==> src/rtl/axi_lite_rd_master.sv <==
// Single-outstanding AXI-lite read master that turns IFU fetch requests into AR/R transactions.
// Define AXI_RD_TIMEOUT_EN to add a response watchdog and a DRAIN state for late read data.
module axi_lite_rd_master #(
    parameter int unsigned BUS_WIDTH      = 32,
    parameter int unsigned DATA_WIDTH     = 32,
    parameter logic [2:0]  AR_PROT        = 3'b100,
    parameter int unsigned TIMEOUT_CYCLES = 255,
    parameter int unsigned CNT_WIDTH      = 8
) (
    input  logic                  clk,
    input  logic                  reset,
    input  logic                  req_valid,
    output logic                  req_ready,
    input  logic [BUS_WIDTH-1:0]  req_addr,
    input  logic                  flush,
    output logic                  resp_valid,
    output logic [DATA_WIDTH-1:0] resp_data,
    output logic                  resp_err,
    output logic                  ar_valid,
    input  logic                  ar_ready,
    output logic [BUS_WIDTH-1:0]  ar_addr,
    output logic [2:0]            ar_prot,
    input  logic                  rd_valid,
    output logic                  rd_ready,
    input  logic [DATA_WIDTH-1:0] rd_data,
    input  logic [1:0]            rd_resp
);

    localparam int unsigned ALIGN_BITS = $clog2(DATA_WIDTH / 8);

    typedef enum logic [1:0] {
        StIdle,
        StAddr,
        StData
`ifdef AXI_RD_TIMEOUT_EN
        , StDrain
`endif
    } state_e;

    state_e                state_q, state_d;
    logic                  ar_valid_q, ar_valid_d;
    logic [BUS_WIDTH-1:0]  ar_addr_q, ar_addr_d;
    logic                  rd_ready_q, rd_ready_d;
    logic                  resp_valid_q, resp_valid_d;
    logic [DATA_WIDTH-1:0] resp_data_q, resp_data_d;
    logic                  resp_err_q, resp_err_d;
    logic                  discard_q, discard_d;
    logic                  misaligned;
    logic                  drop_now;

`ifdef AXI_RD_TIMEOUT_EN
    logic [CNT_WIDTH-1:0]  cnt_q, cnt_d;
`endif

    // Flags a watchdog limit that does not fit its counter; keeps both knobs referenced.
    logic unused_cfg;
    assign unused_cfg = (TIMEOUT_CYCLES >= (64'd1 << CNT_WIDTH));

    assign req_ready  = (state_q == StIdle) && !flush;
    assign misaligned = |req_addr[ALIGN_BITS-1:0];
    // A flush arriving together with the data beat still cancels the response.
    assign drop_now   = discard_q || flush;

    always_comb begin
        state_d      = state_q;
        ar_valid_d   = ar_valid_q;
        ar_addr_d    = ar_addr_q;
        rd_ready_d   = rd_ready_q;
        resp_valid_d = 1'b0;
        resp_data_d  = resp_data_q;
        resp_err_d   = resp_err_q;
        discard_d    = discard_q;
`ifdef AXI_RD_TIMEOUT_EN
        cnt_d        = cnt_q;
`endif
        unique case (state_q)
            StIdle: begin
                discard_d = 1'b0;
                if (req_valid && req_ready) begin
                    if (misaligned) begin
                        resp_valid_d = 1'b1;
                        resp_err_d   = 1'b1;
                        resp_data_d  = '0;
                    end else begin
                        ar_addr_d  = req_addr;
                        ar_valid_d = 1'b1;
                        state_d    = StAddr;
                    end
                end
            end
            StAddr: begin
                if (flush) discard_d = 1'b1;
                if (ar_ready) begin
                    ar_valid_d = 1'b0;
                    rd_ready_d = 1'b1;
                    state_d    = StData;
`ifdef AXI_RD_TIMEOUT_EN
                    cnt_d      = '0;
`endif
                end
            end
            StData: begin
                if (flush) discard_d = 1'b1;
                if (rd_valid) begin
                    rd_ready_d = 1'b0;
                    state_d    = StIdle;
                    discard_d  = 1'b0;
                    if (!drop_now) begin
                        resp_valid_d = 1'b1;
                        resp_data_d  = rd_data;
                        resp_err_d   = (rd_resp != 2'b00);
                    end
                end
`ifdef AXI_RD_TIMEOUT_EN
                else begin
                    cnt_d = cnt_q + CNT_WIDTH'(1);
                    if (cnt_d == CNT_WIDTH'(TIMEOUT_CYCLES)) begin
                        state_d = StDrain;
                        if (!drop_now) begin
                            resp_valid_d = 1'b1;
                            resp_err_d   = 1'b1;
                            resp_data_d  = '0;
                        end
                    end
                end
`endif
            end
`ifdef AXI_RD_TIMEOUT_EN
            StDrain: begin
                if (rd_valid) begin
                    rd_ready_d = 1'b0;
                    state_d    = StIdle;
                    discard_d  = 1'b0;
                end
            end
`endif
            default: state_d = StIdle;
        endcase
    end

    always_ff @(posedge clk or negedge reset) begin
        if (!reset) begin
            state_q      <= StIdle;
            ar_valid_q   <= 1'b0;
            ar_addr_q    <= '0;
            rd_ready_q   <= 1'b0;
            resp_valid_q <= 1'b0;
            resp_data_q  <= '0;
            resp_err_q   <= 1'b0;
            discard_q    <= 1'b0;
`ifdef AXI_RD_TIMEOUT_EN
            cnt_q        <= '0;
`endif
        end else begin
            state_q      <= state_d;
            ar_valid_q   <= ar_valid_d;
            ar_addr_q    <= ar_addr_d;
            rd_ready_q   <= rd_ready_d;
            resp_valid_q <= resp_valid_d;
            resp_data_q  <= resp_data_d;
            resp_err_q   <= resp_err_d;
            discard_q    <= discard_d;
`ifdef AXI_RD_TIMEOUT_EN
            cnt_q        <= cnt_d;
`endif
        end
    end

    assign ar_valid   = ar_valid_q;
    assign ar_addr    = ar_addr_q;
    assign ar_prot    = AR_PROT;
    assign rd_ready   = rd_ready_q;
    assign resp_valid = resp_valid_q;
    assign resp_data  = resp_data_q;
    assign resp_err   = resp_err_q;

endmodule

==> config.mk <==
export PLATFORM = ihp-sg13g2
export DESIGN_NAME = axi_lite_rd_master
export DESIGN_NICKNAME = d
export VERILOG_FILES = /design/src/rtl/axi_lite_rd_master.sv
export SDC_FILE = /design/constraint.sdc
export NUM_CORES = 1
export LEC_CHECK = 0
export ABC_AREA = 1
export BUFFER_PORTS_ARGS = -buffer_cell sg13g2_buf_1
export CORE_AREA = 17 17 131 134
export CTS_BUF_LIST = sg13g2_buf_4 sg13g2_buf_8
export CTS_CLUSTER_SIZE = 5
export DETAILED_ROUTE_END_ITERATION = 6
export DIE_AREA = 0 0 148 151
export GPL_TIMING_DRIVEN = 1
export MAX_ROUTING_LAYER = Metal4
export PLACE_DENSITY_LB_ADDON = 0.15
export SLEW_MARGIN = 25
export SYNTH_ARGS = -nofsm -noshare
export SYNTH_HDL_FRONTEND = slang
export SYNTH_SLANG_ARGS = --single-unit
export TNS_END_PERCENT = 1
==> constraint.sdc <==
create_clock -name clk -period 0.92 [get_ports clk]
set_input_delay 0.046 -clock clk [delete_from_list [all_inputs] [get_ports clk]]
set_output_delay 0.046 -clock clk [all_outputs]
set_load 0.05 [all_outputs]
==> ihp-sg13g2_excerpts/config.mk <==
# From ihp-sg13g2/config.mk (excerpt)
# A value set with ?= is a default, which the design's own settings replace.
export DONT_USE_CELLS += \
sg13g2_lgcp_1 \
sg13g2_sighold \
sg13g2_slgcp_1 \
sg13g2_dfrbp_2
export IO_PLACER_V ?= Metal2
export IO_PLACER_H ?= Metal3
export MIN_ROUTING_LAYER    ?= Metal2
export MAX_ROUTING_LAYER    ?= Metal5
==> ihp-sg13g2_excerpts/tech.lef <==
# From ihp-sg13g2/lef/sg13g2_tech.lef (excerpt)
LAYER Metal2
  TYPE ROUTING ;
  DIRECTION VERTICAL ;
  PITCH 0.48 ;
  WIDTH 0.20 ;
END Metal2
LAYER Metal3
  TYPE ROUTING ;
  DIRECTION HORIZONTAL ;
  PITCH 0.42 ;
  WIDTH 0.20 ;
END Metal3
LAYER Metal4
  TYPE ROUTING ;
  DIRECTION VERTICAL ;
  PITCH 0.48 ;
  WIDTH 0.20 ;
END Metal4
LAYER Metal5
  TYPE ROUTING ;
  DIRECTION HORIZONTAL ;
  PITCH 0.42 ;
  WIDTH 0.20 ;
END Metal5
# From ihp-sg13g2/lef/sg13g2_stdcell.lef (excerpt)
SITE CoreSite
  CLASS CORE ;
  SIZE 0.48 BY 3.78 ;
END CoreSite
==> ihp-sg13g2_excerpts/setRC.tcl <==
# From ihp-sg13g2/setRC.tcl (excerpt)
# Resistance in kohm and capacitance in pF, per um of wire. Final timing uses extracted values instead.
set_layer_rc -layer Metal2 -resistance 2.53519E-03 -capacitance 1.69121E-04
set_layer_rc -layer Metal3 -resistance 1.54329E-03 -capacitance 1.82832E-04
set_layer_rc -layer Metal4 -resistance 6.31424E-04 -capacitance 1.66454E-04
set_layer_rc -layer Metal5 -resistance 6.84051E-04 -capacitance 8.57431E-05
set_wire_rc -signal -resistance 2.07259E-03 -capacitance 1.73072E-04
set_wire_rc -clock -resistance 2.48603E-03 -capacitance 1.44812E-04
==> ihp-sg13g2_excerpts/cells.lib <==
/* Excerpt of the cell library that the flow read, with its values unchanged. It holds, for a
   selection of cell families, the type with the most instances after synthesis of run 1. Some cells
   of the worst setup path after layout of run 1 are included. Delay tables are given for some arcs
   of that path. Other cells, attributes and tables are omitted. */
/* ihp-sg13g2/lib/sg13g2_stdcell_typ_1p20V_25C.lib */
library (sg13g2_stdcell_typ_1p20V_25C) {
  delay_model : table_lookup;
  capacitive_load_unit (1,pf);
  leakage_power_unit : "1pW";
  time_unit : "1ns";
  voltage_unit : "1V";
  nom_temperature : 25;
  nom_voltage : 1.2;
  operating_conditions (sg13g2_stdcell_typ_1p20V_25C) {
    process : 1;
    temperature : 25;
    voltage : 1.2;
  }
  lu_table_template (TIMING_DELAY_7x7ds1) {
    variable_1 : input_net_transition;
    variable_2 : total_output_net_capacitance;
  }
  cell (sg13g2_buf_4) {
    area : 14.5152;
    pin (X) {
      direction : "output";
      function : "A";
      max_capacitance : 1.2;
      timing () {
        related_pin : "A";
        timing_sense : positive_unate;
        timing_type : combinational;
        cell_fall (TIMING_DELAY_7x7ds1) {
          index_1 ("0.0186, 0.0966, 0.174, 0.3294, 0.6408, 1.263, 2.5074");
          index_2 ("0.001, 0.0936, 0.156, 0.2592, 0.432, 0.72, 1.2");
          values ( \
            "0.0624446, 0.126646, 0.162059, 0.219971, 0.3164, 0.47678, 0.744084", \
            "0.0998451, 0.165055, 0.200625, 0.258456, 0.354944, 0.515315, 0.782426", \
            "0.124525, 0.191821, 0.227359, 0.285247, 0.381483, 0.541902, 0.809068", \
            "0.159644, 0.231784, 0.267445, 0.325087, 0.421314, 0.581694, 0.848629", \
            "0.206049, 0.287523, 0.324136, 0.381138, 0.476863, 0.636349, 0.903047", \
            "0.260422, 0.356317, 0.393672, 0.451581, 0.546171, 0.704788, 0.970741", \
            "0.316414, 0.433542, 0.476436, 0.536923, 0.632485, 0.792146, 1.05667" \
          );
        }
      }
    }
    pin (A) {
      direction : "input";
      capacitance : 0.00370215;
    }
  }
  cell (sg13g2_dfrbpq_1) {
    area : 48.9888;
    cell_leakage_power : 510.516;
    pin (Q) {
      direction : "output";
      function : "IQ";
      max_capacitance : 0.3;
    }
    pin (CLK) {
      direction : "input";
      capacitance : 0.00276968;
    }
    pin (D) {
      direction : "input";
      capacitance : 0.00141962;
    }
    pin (RESET_B) {
      direction : "input";
      capacitance : 0.00508666;
    }
    ff (IQ,IQN) {
      clear : "RESET_B'";
      clocked_on : "CLK";
      next_state : "D";
    }
  }
  cell (sg13g2_inv_1) {
    area : 5.4432;
    cell_leakage_power : 63.0032;
    pin (Y) {
      direction : "output";
      function : "!(A)";
      max_capacitance : 0.3;
    }
    pin (A) {
      direction : "input";
      capacitance : 0.00286745;
    }
  }
  cell (sg13g2_nand2_1) {
    area : 7.2576;
    cell_leakage_power : 81.2456;
    pin (Y) {
      direction : "output";
      function : "!(A*B)";
      max_capacitance : 0.3;
    }
    pin (A) {
      direction : "input";
      capacitance : 0.00288593;
    }
    pin (B) {
      direction : "input";
      capacitance : 0.00297812;
    }
  }
  cell (sg13g2_nand3_1) {
    area : 9.072;
    pin (Y) {
      direction : "output";
      function : "!(A*B*C)";
      max_capacitance : 0.3;
      timing () {
        related_pin : "A";
        timing_sense : negative_unate;
        timing_type : combinational;
        cell_fall (TIMING_DELAY_7x7ds1) {
          index_1 ("0.0186, 0.0966, 0.174, 0.3294, 0.6408, 1.263, 2.5074");
          index_2 ("0.001, 0.0234, 0.039, 0.0648, 0.108, 0.18, 0.3");
          values ( \
            "0.0439296, 0.180243, 0.273306, 0.426913, 0.684112, 1.11264, 1.82685", \
            "0.0694206, 0.217081, 0.310674, 0.464647, 0.722055, 1.15111, 1.86538", \
            "0.0856332, 0.252329, 0.347774, 0.502035, 0.759518, 1.18809, 1.90242", \
            "0.108146, 0.311207, 0.416124, 0.575859, 0.834069, 1.2623, 1.97746", \
            "0.140848, 0.401689, 0.527262, 0.708536, 0.98259, 1.41476, 2.12781", \
            "0.187646, 0.531913, 0.692326, 0.915855, 1.23504, 1.70455, 2.43509", \
            "0.254861, 0.712685, 0.926169, 1.21319, 1.61689, 2.17871, 2.99382" \
          );
        }
      }
    }
    pin (A) {
      direction : "input";
      capacitance : 0.00287977;
    }
    pin (B) {
      direction : "input";
      capacitance : 0.00300949;
    }
    pin (C) {
      direction : "input";
      capacitance : 0.00297917;
    }
  }
  cell (sg13g2_nor2_2) {
    area : 10.8864;
    pin (Y) {
      direction : "output";
      function : "!(A+B)";
      max_capacitance : 0.3;
      timing () {
        related_pin : "A";
        timing_sense : negative_unate;
        timing_type : combinational;
        cell_rise (TIMING_DELAY_7x7ds1) {
          index_1 ("0.0186, 0.0966, 0.174, 0.3294, 0.6408, 1.263, 2.5074");
          index_2 ("0.001, 0.0234, 0.039, 0.0648, 0.108, 0.18, 0.3");
          values ( \
            "0.0393946, 0.106203, 0.15156, 0.226241, 0.351065, 0.55913, 0.905332", \
            "0.0627281, 0.136898, 0.183051, 0.258155, 0.383367, 0.591488, 0.938075", \
            "0.0745904, 0.16073, 0.209575, 0.286174, 0.411712, 0.620061, 0.966714", \
            "0.0886413, 0.198483, 0.254663, 0.338018, 0.468399, 0.678387, 1.02547", \
            "0.103554, 0.253653, 0.325128, 0.424193, 0.570256, 0.792368, 1.14477", \
            "0.12346, 0.326083, 0.422011, 0.551189, 0.728166, 0.984079, 1.36435", \
            "0.151259, 0.4223, 0.551574, 0.725507, 0.961217, 1.27751, 1.72753" \
          );
        }
      }
    }
    pin (A) {
      direction : "input";
      capacitance : 0.00580332;
    }
    pin (B) {
      direction : "input";
      capacitance : 0.00560432;
    }
  }
  cell (sg13g2_o21ai_1) {
    area : 9.072;
    cell_leakage_power : 126.64;
    pin (Y) {
      direction : "output";
      function : "!((A1+A2)*B1)";
      max_capacitance : 0.3;
    }
    pin (A1) {
      direction : "input";
      capacitance : 0.00337155;
    }
    pin (A2) {
      direction : "input";
      capacitance : 0.0033406;
    }
    pin (B1) {
      direction : "input";
      capacitance : 0.00320963;
    }
  }
}
; Cells and area after synthesis of run 1, for the excerpt's cell types
[synth_cell_usage]
columns = lib_cell, count, total_area_um2
row1 = nand2_1, 99, 718.5
row2 = dfrbpq_1, 71, 3478.2
row3 = inv_1, 39, 212.3
row4 = nand3_1, 36, 326.6
row5 = o21ai_1, 36, 326.6
row6 = nor2_2, 1, 10.9
row7 = other types (10), 69, 591.5
row8 = all cells, 351, 5664.5

; Worst setup path after layout of run 1, arc by arc
; Loads are pin plus wire capacitance. Wire resistance can move a delay away from a plain table lookup.
[layout_launch]
path_kind = flip-flop to flip-flop
launch_clock_arrival_ns = 0.3252
[layout_arcs]
columns = lib_cell, pins, edge_in_out, input_wire_delay_ns, in_slew_ns, output_load_pF, cell_delay_ns
row1 = dfrbpq_2, CLK to Q, rise to rise, 0.0000, 0.0315, 0.0134, 0.1931
row2 = inv_1, A to Y, rise to fall, 0.0000, 0.0407, 0.0063, 0.0396
row3 = nor2_2, A to Y, fall to rise, 0.0000, 0.0288, 0.0162, 0.0883
row4 = nand3_1, A to Y, rise to fall, 0.0002, 0.0847, 0.0072, 0.1060
row5 = nand2_2, A to Y, fall to rise, 0.0001, 0.0893, 0.0230, 0.0793
row6 = nand2_2, A to Y, rise to fall, 0.0004, 0.0671, 0.0083, 0.0589
row7 = buf_4, A to X, fall to fall, 0.0001, 0.0570, 0.0363, 0.1053
row8 = buf_4, A to X, fall to fall, 0.0005, 0.0419, 0.0374, 0.0984
row9 = nand2_1, A to Y, fall to rise, 0.0011, 0.0424, 0.0067, 0.0471
row10 = nand2_1, A to Y, rise to fall, 0.0001, 0.0436, 0.0028, 0.0454
[layout_capture]
arrival_ns = 1.1891
required_time_ns = 1.1314
setup_slack_ns = -0.0577

==> results of run 1 <==
==> how the worst max path moves through the flow <==
stage / startpoint / endpoint / slack (ns) / depth (start not counted)
3_5_place_dp: state_q[0] / ar_addr[8] / -0.06 / 7
2_1_floorplan: state_q[1] / ar_addr[29] / -0.14 / 5
3_3_place_gp: state_q[0] / resp_data[27] / -0.04 / 6
5_1_grt: state_q[1] / ar_addr[20] / -0.14 / 7
4_1_cts: state_q[1] / ar_addr[8] / -0.05 / 7
6_report: state_q[1] / resp_data[23] / -0.06 / 9
==> cells in the mapped netlist (all sizes together) <==
cell / n / area (um^2)
tiehi: 1 / 7.26
a21oi: 1 / 9.07
inv: 39 / 212
nand2: 101 / 740
nor3: 1 / 9.07
o21ai: 36 / 327
tielo: 1 / 7.26
nand3: 36 / 327
buf: 23 / 181
nor2: 6 / 47.2
a22oi: 1 / 10.8
nor2b: 34 / 308
dfrbpq: 71 / 3480
==> state kept, by name (all words and copies together) (netlist names) <==
register / cells
resp_valid: 1
resp_err: 1
resp_data: 32
ar_addr: 32
state_q: 2
discard_q: 1
rd_ready: 1
ar_valid: 1
==> stage by stage <==
step                      cells  TNS (ns)  power (uW)  utilization (%)  setup slack [ns]
final                       618     -1.50        9060             68.6           -0.0577
after global routing        618     -6.29        9430             68.6            -0.139
after CTS                   617     -1.54        9120             68.5           -0.0510
after detailed placement    525     -2.34        6700             56.1           -0.0615
after global placement      525     -1.37        6680             56.1           -0.0426
after floorplan             352     -4.61        6100                -            -0.144
==> tightest hold or removal path, stage by stage <==
cell	delay [ns]
buf_1	0.09
nor2_1	0.07
o21ai_1	0.08
==> logic make-up after synthesis <==
logic type	Yosys count	share of synthesized area, %
compound gates	38	6.12
buf+inv	62	6.95
flops	71	61.4
simple gates	178	25.3
other cells	2	0.256
==> what timing repair did <==
action / 4_1_cts / 5_1_grt
pin swaps: 1 / 1
hold buffers: 64 / 0
endpoints found under the setup margin: 65 / 68
gates resized for setup: 13 / 3
hold endpoints to repair: 66 / 0
setup buffers: 2 / 1
gates cloned: 0 / 0
==> routing by layer <==
metal / routed length (um) / GRT usage (%)
Metal2: 7460 / 22.0
Metal4: 140 / 0
Metal5: 0 / -
Metal3: 5920 / 13.1
==> layout make-up <==
type	instances	area [um^2]	share of cell area, %
multi-input cells	216	1790	20.3
repair buffers	263	2870	32.5
tie cells	3	21.8	0.247
flip-flops and latches	71	3480	39.5
clock buffers	17	392	4.45
clock inverters	9	49.0	0.556
inverters	39	214	2.43
==> power groups by stage <==
stage               registers, uW  clock network [uW]  logic, uW
CTS                          4930                2240       1950
floorplan                    5700                   0        404
detailed placement           4970                   0       1740
global route                 4970                2370       2090
finish                       4930                2180       1940
global placement             4960                   0       1720
==> metrics, run 1 <==
Sequential Power Share 54.4%; leakage 0.323 uW; worst r2r src state_q[1]; switching power share of the total 25.2%; final setup violation count 57; Clock power frac 24.1%; diode count 0; max_cap viols 0; crit-path cells inv_1 -> nor2_2 -> nand3_1 -> nand2_2 -> nand2_2 -> buf_4 -> buf_4 -> nand2_1 -> nand2_1; drt drc 0; fin nets 683; setup slack after layout -0.0577 ns; via count 3021; reg2reg path depth 9; Post-Route Hold Slack 0.0265 ns; most frequent cells in the layout buf_1 (156), nand2_1 (99), dfrbpq_1 (69); area post-placement 0.00721 mm^2; largest vdd supply drop 11900 uV; Net Switching 2280 uW; dpl hpwl 9950 um; RSZ-0062 raised after global routing true; status complete, but fails checks; Area growth, synth to finish 55.5%; H-tree depth 4; gr usage total 11.9%; kind of critical path reg -> reg; ANT nets after route 0; max-fanout violation count 1; Yosys reg bits 71; Final Cycle Share 106%; minimum clock period 0.978 ns; routability cong. 0.706; number of warning messages in the yosys log 1; Tap Cells 0; DRT Pass-1 Iters 4; first-pass GRT wire length 21200 um; CP Capture Type flop; count of clock tree sinks 71; clock root cell buf_4; DRT Wirelength 13500 um; final slew viol count 0; clock skew 0.00272 ns; f_max 1020 MHz; PortBufs 140; Hold Vio Cnt, Final 0; worst-margin pin slew 0.247 ns; CTS tree done; delay-heaviest family, CP simple AND/OR/NAND/NOR gates; hold-critical path endpoint discard_q; wire length per cell 21.9 um; io pins 144; Pwr Density 1030 mW/mm^2; routed vias/inst 4.89; synthesized area per cell 16.1 um^2; worst skew pair latency 0.33 ns; CP Max Fanout 8; commonest non-fill, non-tap cell in the layout buf_1; failing checks fanout limit, setup timing; Die Y 151 um; worst hold path class in -> reg; Seq/Total Area, Yosys 61.4%; Die W 148 um; Worst Path Required 1.13 ns; largest net degree at the start of global routing 17; Worst setup SP type flop; flop-to-flop setup slack -0.06 ns; Synth cell types 16; Worst EP arrival 1.19 ns; combinational power share 21.5%; Die ar. 0.0223 mm^2; Fill cells 634; Bufs and invs on worst path 3; Worst path max stage delay 0.19 ns; slowest CP cell dfrbpq_2; CTS buffer count 17; capture point of the worst reg-to-reg path resp_data[23]; Worst Hold Depth 3; row cnt 30; clock buffer depth 2; Hold Path Origin flush; initial antenna violation count 0; CORE AREA 0.0128 mm^2; share of layout cells above drive strength 1 10.8%; Post-Synthesis Cells 351; synthesized area 0.00566 mm^2; gr ovfl total 0; relative slew slack 90.1%; Iteration-0 DRC Markers 112; Power Internal 6780 uW; fin area 0.00881 mm^2; Initial Util 44.1%; clk slew on worst S/H paths 0.03 ns; vias in the first global route 3239
(Power assumes the default switching activity.)
==> run 2: changes to the inputs <==
--- a/config.mk
+++ b/config.mk
@@ -5,16 +5,15 @@
 export SDC_FILE = /design/constraint.sdc
 export NUM_CORES = 1
 export LEC_CHECK = 0
-export ABC_AREA = 1
 export BUFFER_PORTS_ARGS = -buffer_cell sg13g2_buf_1
-export CORE_AREA = 17 17 131 134
+export CORE_AREA = 17 17 136 139
 export CTS_BUF_LIST = sg13g2_buf_4 sg13g2_buf_8
 export CTS_CLUSTER_SIZE = 5
 export DETAILED_ROUTE_END_ITERATION = 6
-export DIE_AREA = 0 0 148 151
-export GPL_TIMING_DRIVEN = 1
+export DIE_AREA = 0 0 153 156
 export MAX_ROUTING_LAYER = Metal4
 export PLACE_DENSITY_LB_ADDON = 0.15
+export SETUP_SLACK_MARGIN = 0.05
 export SLEW_MARGIN = 25
 export SYNTH_ARGS = -nofsm -noshare
 export SYNTH_HDL_FRONTEND = slang
==> run 2 against run 1 <==
- the flow still finishes with violations (fanout limit, setup timing)
- utilization grew 1.8 points
- total power grew 37%
- wire length grew 23%
- largest power group unchanged
- highest routed layer unchanged
==> metrics, run 2 <==
status complete, but fails checks; failing checks fanout limit, setup timing; crit-path cells or2_1 -> buf_8 -> nor2_2 -> buf_8; RSZ-0062 raised after global routing true; kind of critical path reg -> out; share of layout cells above drive strength 1 15.1% (+4.2 points); combinational power share 34.0% (+13 points); DRT Pass-1 Iters 4 (unchanged); area leader, netlist dfrbpq_1; Clock power frac 17.8% (-6.3 points); Synth cell types 27 (+11); clock root cell buf_4; leakage 0.350 uW (+8.4%); worst skew pair latency 0.33 ns (about the same); Post-Synthesis Cells 339 (-3.4%); DRT Wirelength 16600 um (+23%); vias in the first global route 3790 (+17%); wire length per cell 27.2 um (+24%); io pins 144 (unchanged); Synth top cells by count dfrbpq_1 (71), inv_1 (36), a221oi_1 (34); CTS tree done; Metal4 wire len 395 um (+180%); max-fanout violation count 1 (unchanged); Power Internal 8370 uW (+23%); largest net degree at the start of global routing 17 (unchanged); WP depth 4 (-5); delay-heaviest family, CP flip-flops; Tap Cells 0 (unchanged); reg2reg path depth 5 (-4); CTS buffer count 17 (unchanged); Pwr Density 1270 mW/mm^2 (+24%); Placed Cells 523 (-0.38%); Worst Hold Depth 3 (unchanged); worst hold path class in -> reg; pre-CTS setup slack -0.0812 ns (-0.0196 ns); Total Power 12400 uW (+37%); commonest non-fill, non-tap cell in the layout buf_1; relative slew slack 87.5% (-2.6 points); Die Y 156 um (+3.3%); wl on Metal2 8910 um (+19%); Iteration-0 DRC Markers 199 (+78%); via count 3497 (+16%); row cnt 31 (+3.3%); Final Cycle Share 104% (-1.9 points); routed vias/inst 5.73 (+17%); Metal3 usage 14.6% (+1.5 points); Initial Util 46.8% (+2.7 points); ANT nets after route 0 (unchanged); dpl hpwl 11900 um (+19%); Die ar. 0.0239 mm^2 (+6.8%); Seq/Total Area, Yosys 53.5% (-7.9 points); switching power share of the total 32.7% (+7.5 points); Worst path max stage delay 0.20 ns (about the same); Net Switching 4060 uW (+78%); CP Capture Type output pin; Worst setup SP type flop; Yosys top cell area share 53.5% (-7.9 points); Bufs and invs on worst path 2 (-1); Hold Vio Cnt, Final 0 (unchanged); fin util 70.3% (+1.8 points); largest vdd supply drop 22700 uV (+90%); clk slew on worst S/H paths 0.03 ns (about the same); synthesized area per cell 19.2 um^2 (+19%); Metal4 GRT Util 0% (unchanged); CORE AREA 0.0139 mm^2 (+8.1%); synth top area cells dfrbpq_1 (54%), mux2_1 (8.4%), a221oi_1 (7.6%); Worst Path Required 0.87 ns (-0.26 ns); Worst EP arrival 0.91 ns (-0.28 ns); CP Max Fanout 4 (-4); slowest CP cell dfrbpq_2; minimum clock period 0.960 ns (-0.0178 ns); first-pass GRT wire length 26000 um (+23%); fin nets 675 (-1.2%); number of warning messages in the yosys log 1 (unchanged); most frequent cell after synthesis dfrbpq_1; clock buffer depth 2 (unchanged); Final Non-Filler Cells 610 (-1.3%); worst-margin pin slew 0.312 ns (+0.0648 ns); most frequent cells in the layout buf_1 (158), dfrbpq_1 (68), dlygate4sd3_1 (58); gr ovfl total 0 (unchanged); clock skew 0.00325 ns (+0.000525 ns); Area growth, synth to finish 50.4%; synthesized area 0.00650 mm^2 (+15%); count of clock tree sinks 71 (unchanged); most frequent CP cell buf_8; Metal2 usage 25.1% (+3.0 points); Sequential Power Share 48.2% (-6.2 points); H-tree depth 4 (unchanged); PortBufs 140 (unchanged); gr usage total 13.4% (+1.5 points); f_max 1040 MHz (+1.9%); Die W 153 um (+3.4%); Yosys reg bits 71 (unchanged); global routing's busiest layer Metal2; final slew viol count 0 (unchanged); routability cong. 0.660 (-6.4%); setup slack after layout -0.0399 ns (+0.0178 ns); initial antenna violation count 0 (unchanged); Main synth FF type dfrbpq_1; DR WL Metal3 7300 um (+23%); diode count 0 (unchanged); max_cap viols 0 (unchanged); final setup violation count 19 (-67%); drt drc 0 (unchanged)
-- run 2: cell count changes after synthesis, sizes merged, moves of 4 or more --
cell    change
a221oi     +34
and2        +4
and3       +31
buf        +16
mux2       +30
nand2      -99
nand3      -34
nor2b      -32
nor3       +31
o21ai      -33
or3        +31
-- run 2: stage by stage --
step	hold WS, ns	TNS, ns	instance area, um^2
after floorplan	0.143	-0.892	6510
after global placement	0.239	-1.66	8170
after detailed placement	0.241	-2.92	8170
after CTS	0.00427	-0.548	9680
after global routing	0.00301	-3.62	9770
final	0.0236	-0.355	9770
-- run 2: layer usage --
metal   vias up  share of wire (%)
Metal1     1799                  -
Metal2     1607                 54
Metal3       91                 44
Metal4        0                2.4
Metal5        -                  0
-- run 2: final cells by class --
type,instances,area [um^2]
Clock buffer,17,392
Clock inverter,9,49.0
Fill cell,612,4120
Inverter,36,196
Multi-Input combinational cell,191,2430
Sequential cell,71,3480
Tie cell,3,21.8
Timing Repair Buffer,283,3200
-- run 2: tightest hold or removal path, cell delays in order --
cell and delay [ns]:
buf_1 0.06, and3_1 0.11, or3_1 0.08
-- run 2: path summary, 6_finish.rpt --
check / startpoint / to / slack (ns)
min in group asynchronous: reset / resp_data[30] / 0.24
worst min-delay path: rd_data[19] / resp_data[19] / 0.02
max in group asynchronous: reset / resp_data[4] / 0.54
worst max-delay path: state_q[1] / req_ready / -0.04
worst max register to register: discard_q / resp_data[4] / -0.04
worst min register to register: ar_addr[1] / ar_addr[1] / 0.27
-- run 2: logic make-up (layout without fill, tap and decap cells) --
family | Yosys count | after routing | share of synthesized area [%]
and+or+nand+nor | 119 | 119 | 20.1
buffers and inverters | 75 | 345 | 8.99
AOI/OAI and AO/OA | 42 | 42 | 8.74
DFF | 71 | 71 | 53.5
muxes | 30 | 30 | 8.38
other | 2 | 3 | 0.223
-- run 2: power by group through the flow --
stage / registers, uW / logic (uW) / clock network [uW]
2_1_floorplan: 7710 / 1110 / 0
3_3_place_gp: 6010 / 3950 / 0
3_5_place_dp: 6010 / 4010 / 0
4_1_cts: 5990 / 4210 / 2260
5_1_grt: 6080 / 4510 / 2410
6_report: 5990 / 4220 / 2220
-- run 2: timing repair --
| action | CTS | global route |
|---|---|---|
| setup buffers | 3 | 0 |
| hold buffers | 56 | 2 |
| pin swaps | 4 | 1 |
| gates resized for setup | 21 | 12 |
| hold endpoints to repair | 55 | 2 |
| endpoints found under the setup margin | 63 | 64 |
==> run 3: changes to the inputs <==
--- a/config.mk
+++ b/config.mk
@@ -5,12 +5,13 @@
 export SDC_FILE = /design/constraint.sdc
 export NUM_CORES = 1
 export LEC_CHECK = 0
+export ABC_AREA = 1
 export BUFFER_PORTS_ARGS = -buffer_cell sg13g2_buf_1
-export CORE_AREA = 17 17 136 139
+export CORE_AREA = 17 17 131 134
 export CTS_BUF_LIST = sg13g2_buf_4 sg13g2_buf_8
 export CTS_CLUSTER_SIZE = 5
 export DETAILED_ROUTE_END_ITERATION = 6
-export DIE_AREA = 0 0 153 156
+export DIE_AREA = 0 0 148 151
 export MAX_ROUTING_LAYER = Metal4
 export PLACE_DENSITY_LB_ADDON = 0.15
 export SETUP_SLACK_MARGIN = 0.05
==> run 3 against run 2 <==
- the flow still finishes with violations (fanout limit, setup timing)
- via count fell by 13%
- sequential share of layout area rose by 3.8 points
- combinational power fell by 54%
- sequential cell count did not move
- largest power group unchanged
- critical path depth rose by 3
- global-route usage fell by 1.5 points
- total power fell by 27%
- maximum frequency fell by 1.7%
==> metrics, run 3 (synthesized netlist as in run 1, its figures left out) <==
diode count 0 (unchanged); initial antenna violation count 0 (unchanged); routability cong. 0.706 (+6.9%); CP Max Fanout 7 (+3); Tap Cells 0 (unchanged); Multi-input gate area 0.00179 mm^2 (-27%); max-fanout violation count 1 (unchanged); Worst setup SP type flop; Sequential Power Share 54.4% (+6.2 points); drt drc 0 (unchanged); H-tree depth 4 (unchanged); switching power share of the total 25.2% (-7.5 points); clock root cell buf_4; worst skew pair latency 0.33 ns (about the same); gr ovfl total 0 (unchanged); CORE AREA 0.0128 mm^2 (-7.5%); Final Cycle Share 106% (+1.8 points); Area growth, synth to finish 55.6%; fin util 68.6% (-1.7 points); most frequent cells in the layout buf_1 (156), nand2_1 (99), dfrbpq_1 (69); first-pass GRT wire length 21200 um (-19%); final slew viol count 0 (unchanged); clock buffer depth 2 (unchanged); status complete, but fails checks; io pins 144 (unchanged); CP Capture Type flop; largest vdd supply drop 11900 uV (-47%); Power Internal 6780 uW (-19%); Hold Vio Cnt, Final 0 (unchanged); combinational power share 21.5% (-13 points); via count 3045 (-13%); Iteration-0 DRC Markers 118 (-41%); fin nets 683 (+1.2%); PortBufs 140 (unchanged); count of clock tree sinks 71 (unchanged); Die ar. 0.0223 mm^2 (-6.4%); Initial Util 44.1% (-2.7 points); Net Switching 2290 uW (-44%); worst-margin pin slew 0.247 ns (-0.0652 ns); gr usage total 11.9% (-1.5 points); relative slew slack 90.1% (+2.6 points); share of layout cells above drive strength 1 10.8% (-4.2 points); clk slew on worst S/H paths 0.03 ns (about the same); failing checks fanout limit, setup timing; Clock power frac 24.1% (+6.3 points); max_cap viols 0 (unchanged); clock skew 0.00323 ns (-0.0000176 ns); wire length per cell 22.0 um (-19%); Die Y 151 um (-3.2%); sequential cell area 0.00348 mm^2 (about the same); Worst EP arrival 1.17 ns (+0.26 ns); Pwr Density 1030 mW/mm^2 (-19%); ANT nets after route 0 (unchanged); setup slack after layout -0.0565 ns (-0.0165 ns); dpl hpwl 9950 um (-16%); Total Power 9070 uW (-27%); CTS buffer count 17 (unchanged); Fill cells 636 (+3.9%); leakage 0.322 uW (-7.9%); DRT Pass-1 Iters 4 (unchanged); f_max 1020 MHz (-1.7%); Die W 148 um (-3.3%); vias in the first global route 3239 (-15%); routed vias/inst 4.93 (-14%); minimum clock period 0.976 ns (+0.0165 ns); worst hold path class in -> reg; Worst Path Required 1.11 ns (+0.24 ns); kind of critical path reg -> reg; row cnt 30 (-3.2%); DRT Wirelength 13600 um (-18%); final setup violation count 57 (+38); RSZ-0062 raised after global routing true; largest net degree at the start of global routing 17 (unchanged); commonest non-fill, non-tap cell in the layout buf_1; CTS tree done
[run 3: changes by cell type in the layout (fill, tap and decap cells not counted), sizes merged, moves of 31 or more]
cell | before | now
nand2 | 2 | 101
a221oi | 34 | 0
nand3 | 2 | 36
o21ai | 3 | 36
nor2b | 2 | 34
and3 | 31 | 0
nor3 | 32 | 1
or3 | 31 | 0
[run 3: repair_timing]
action / CTS / global route
setup buffers: 2 / 1
pin swaps: 1 / 1
resized for setup: 13 / 4
hold endpoints to repair: 66 / 0
hold buffers: 64 / 0
setup endpoints to repair: 69 / 70
[run 3: per-stage QoR]
stage          cell area (um^2)  setup slack (ns)  TNS (ns)  cells  hold slack (ns)
2_1_floorplan              5740            -0.144     -4.61    352            0.126
3_3_place_gp               7210           -0.0426     -1.37    525            0.214
3_5_place_dp               7210           -0.0615     -2.34    525            0.220
4_1_cts                    8790           -0.0510     -1.54    617          0.00846
5_1_grt                    8820            -0.139     -6.29    618           0.0234
6_report                   8820           -0.0565     -1.36    618           0.0259
[run 3: worst max-delay path, cell delays in order, from the launching register on]
cell	delay, ns
dfrbpq_2	0.19
buf_2	0.08
nor3_2	0.11
nand3_1	0.09
buf_4	0.11
buf_8	0.09
buf_4	0.08
o21ai_1	0.10
[run 3: power by group through the flow]
stage | Clock (uW) | Combinational, uW | Sequential (uW)
2_1_floorplan | 0 | 404 | 5700
3_3_place_gp | 0 | 1720 | 4960
3_5_place_dp | 0 | 1740 | 4970
4_1_cts | 2240 | 1950 | 4930
5_1_grt | 2370 | 2090 | 4970
6_report | 2190 | 1940 | 4930
[run 3: worst paths after layout]
path                                      end    startpoint  depth (start not counted)  slack [ns]
worst max-delay path              ar_addr[20]    state_q[1]                          7       -0.06
worst min-delay path                discard_q         flush                          3        0.03
worst max register to register    ar_addr[20]    state_q[1]                          7       -0.06
worst min register to register   resp_data[9]  resp_data[9]                          2        0.28
max in group asynchronous       resp_data[18]         reset                          3        0.65
min in group asynchronous          ar_addr[2]         reset                          2        0.13
[run 3: layer usage]
layer	track usage (%)	wire, um
Metal5	-	0
Metal4	0	161
Metal3	13.1	5940
Metal2	22.0	7460
[run 3: cell type report]
cell class | count | share of cell area, %
inverters | 39 | 2.43
tie cells | 3 | 0.247
multi-input cells | 216 | 20.3
clock inverters | 9 | 0.556
clock buffers | 17 | 4.45
flip-flops and latches | 71 | 39.5
repair buffers | 263 | 32.6
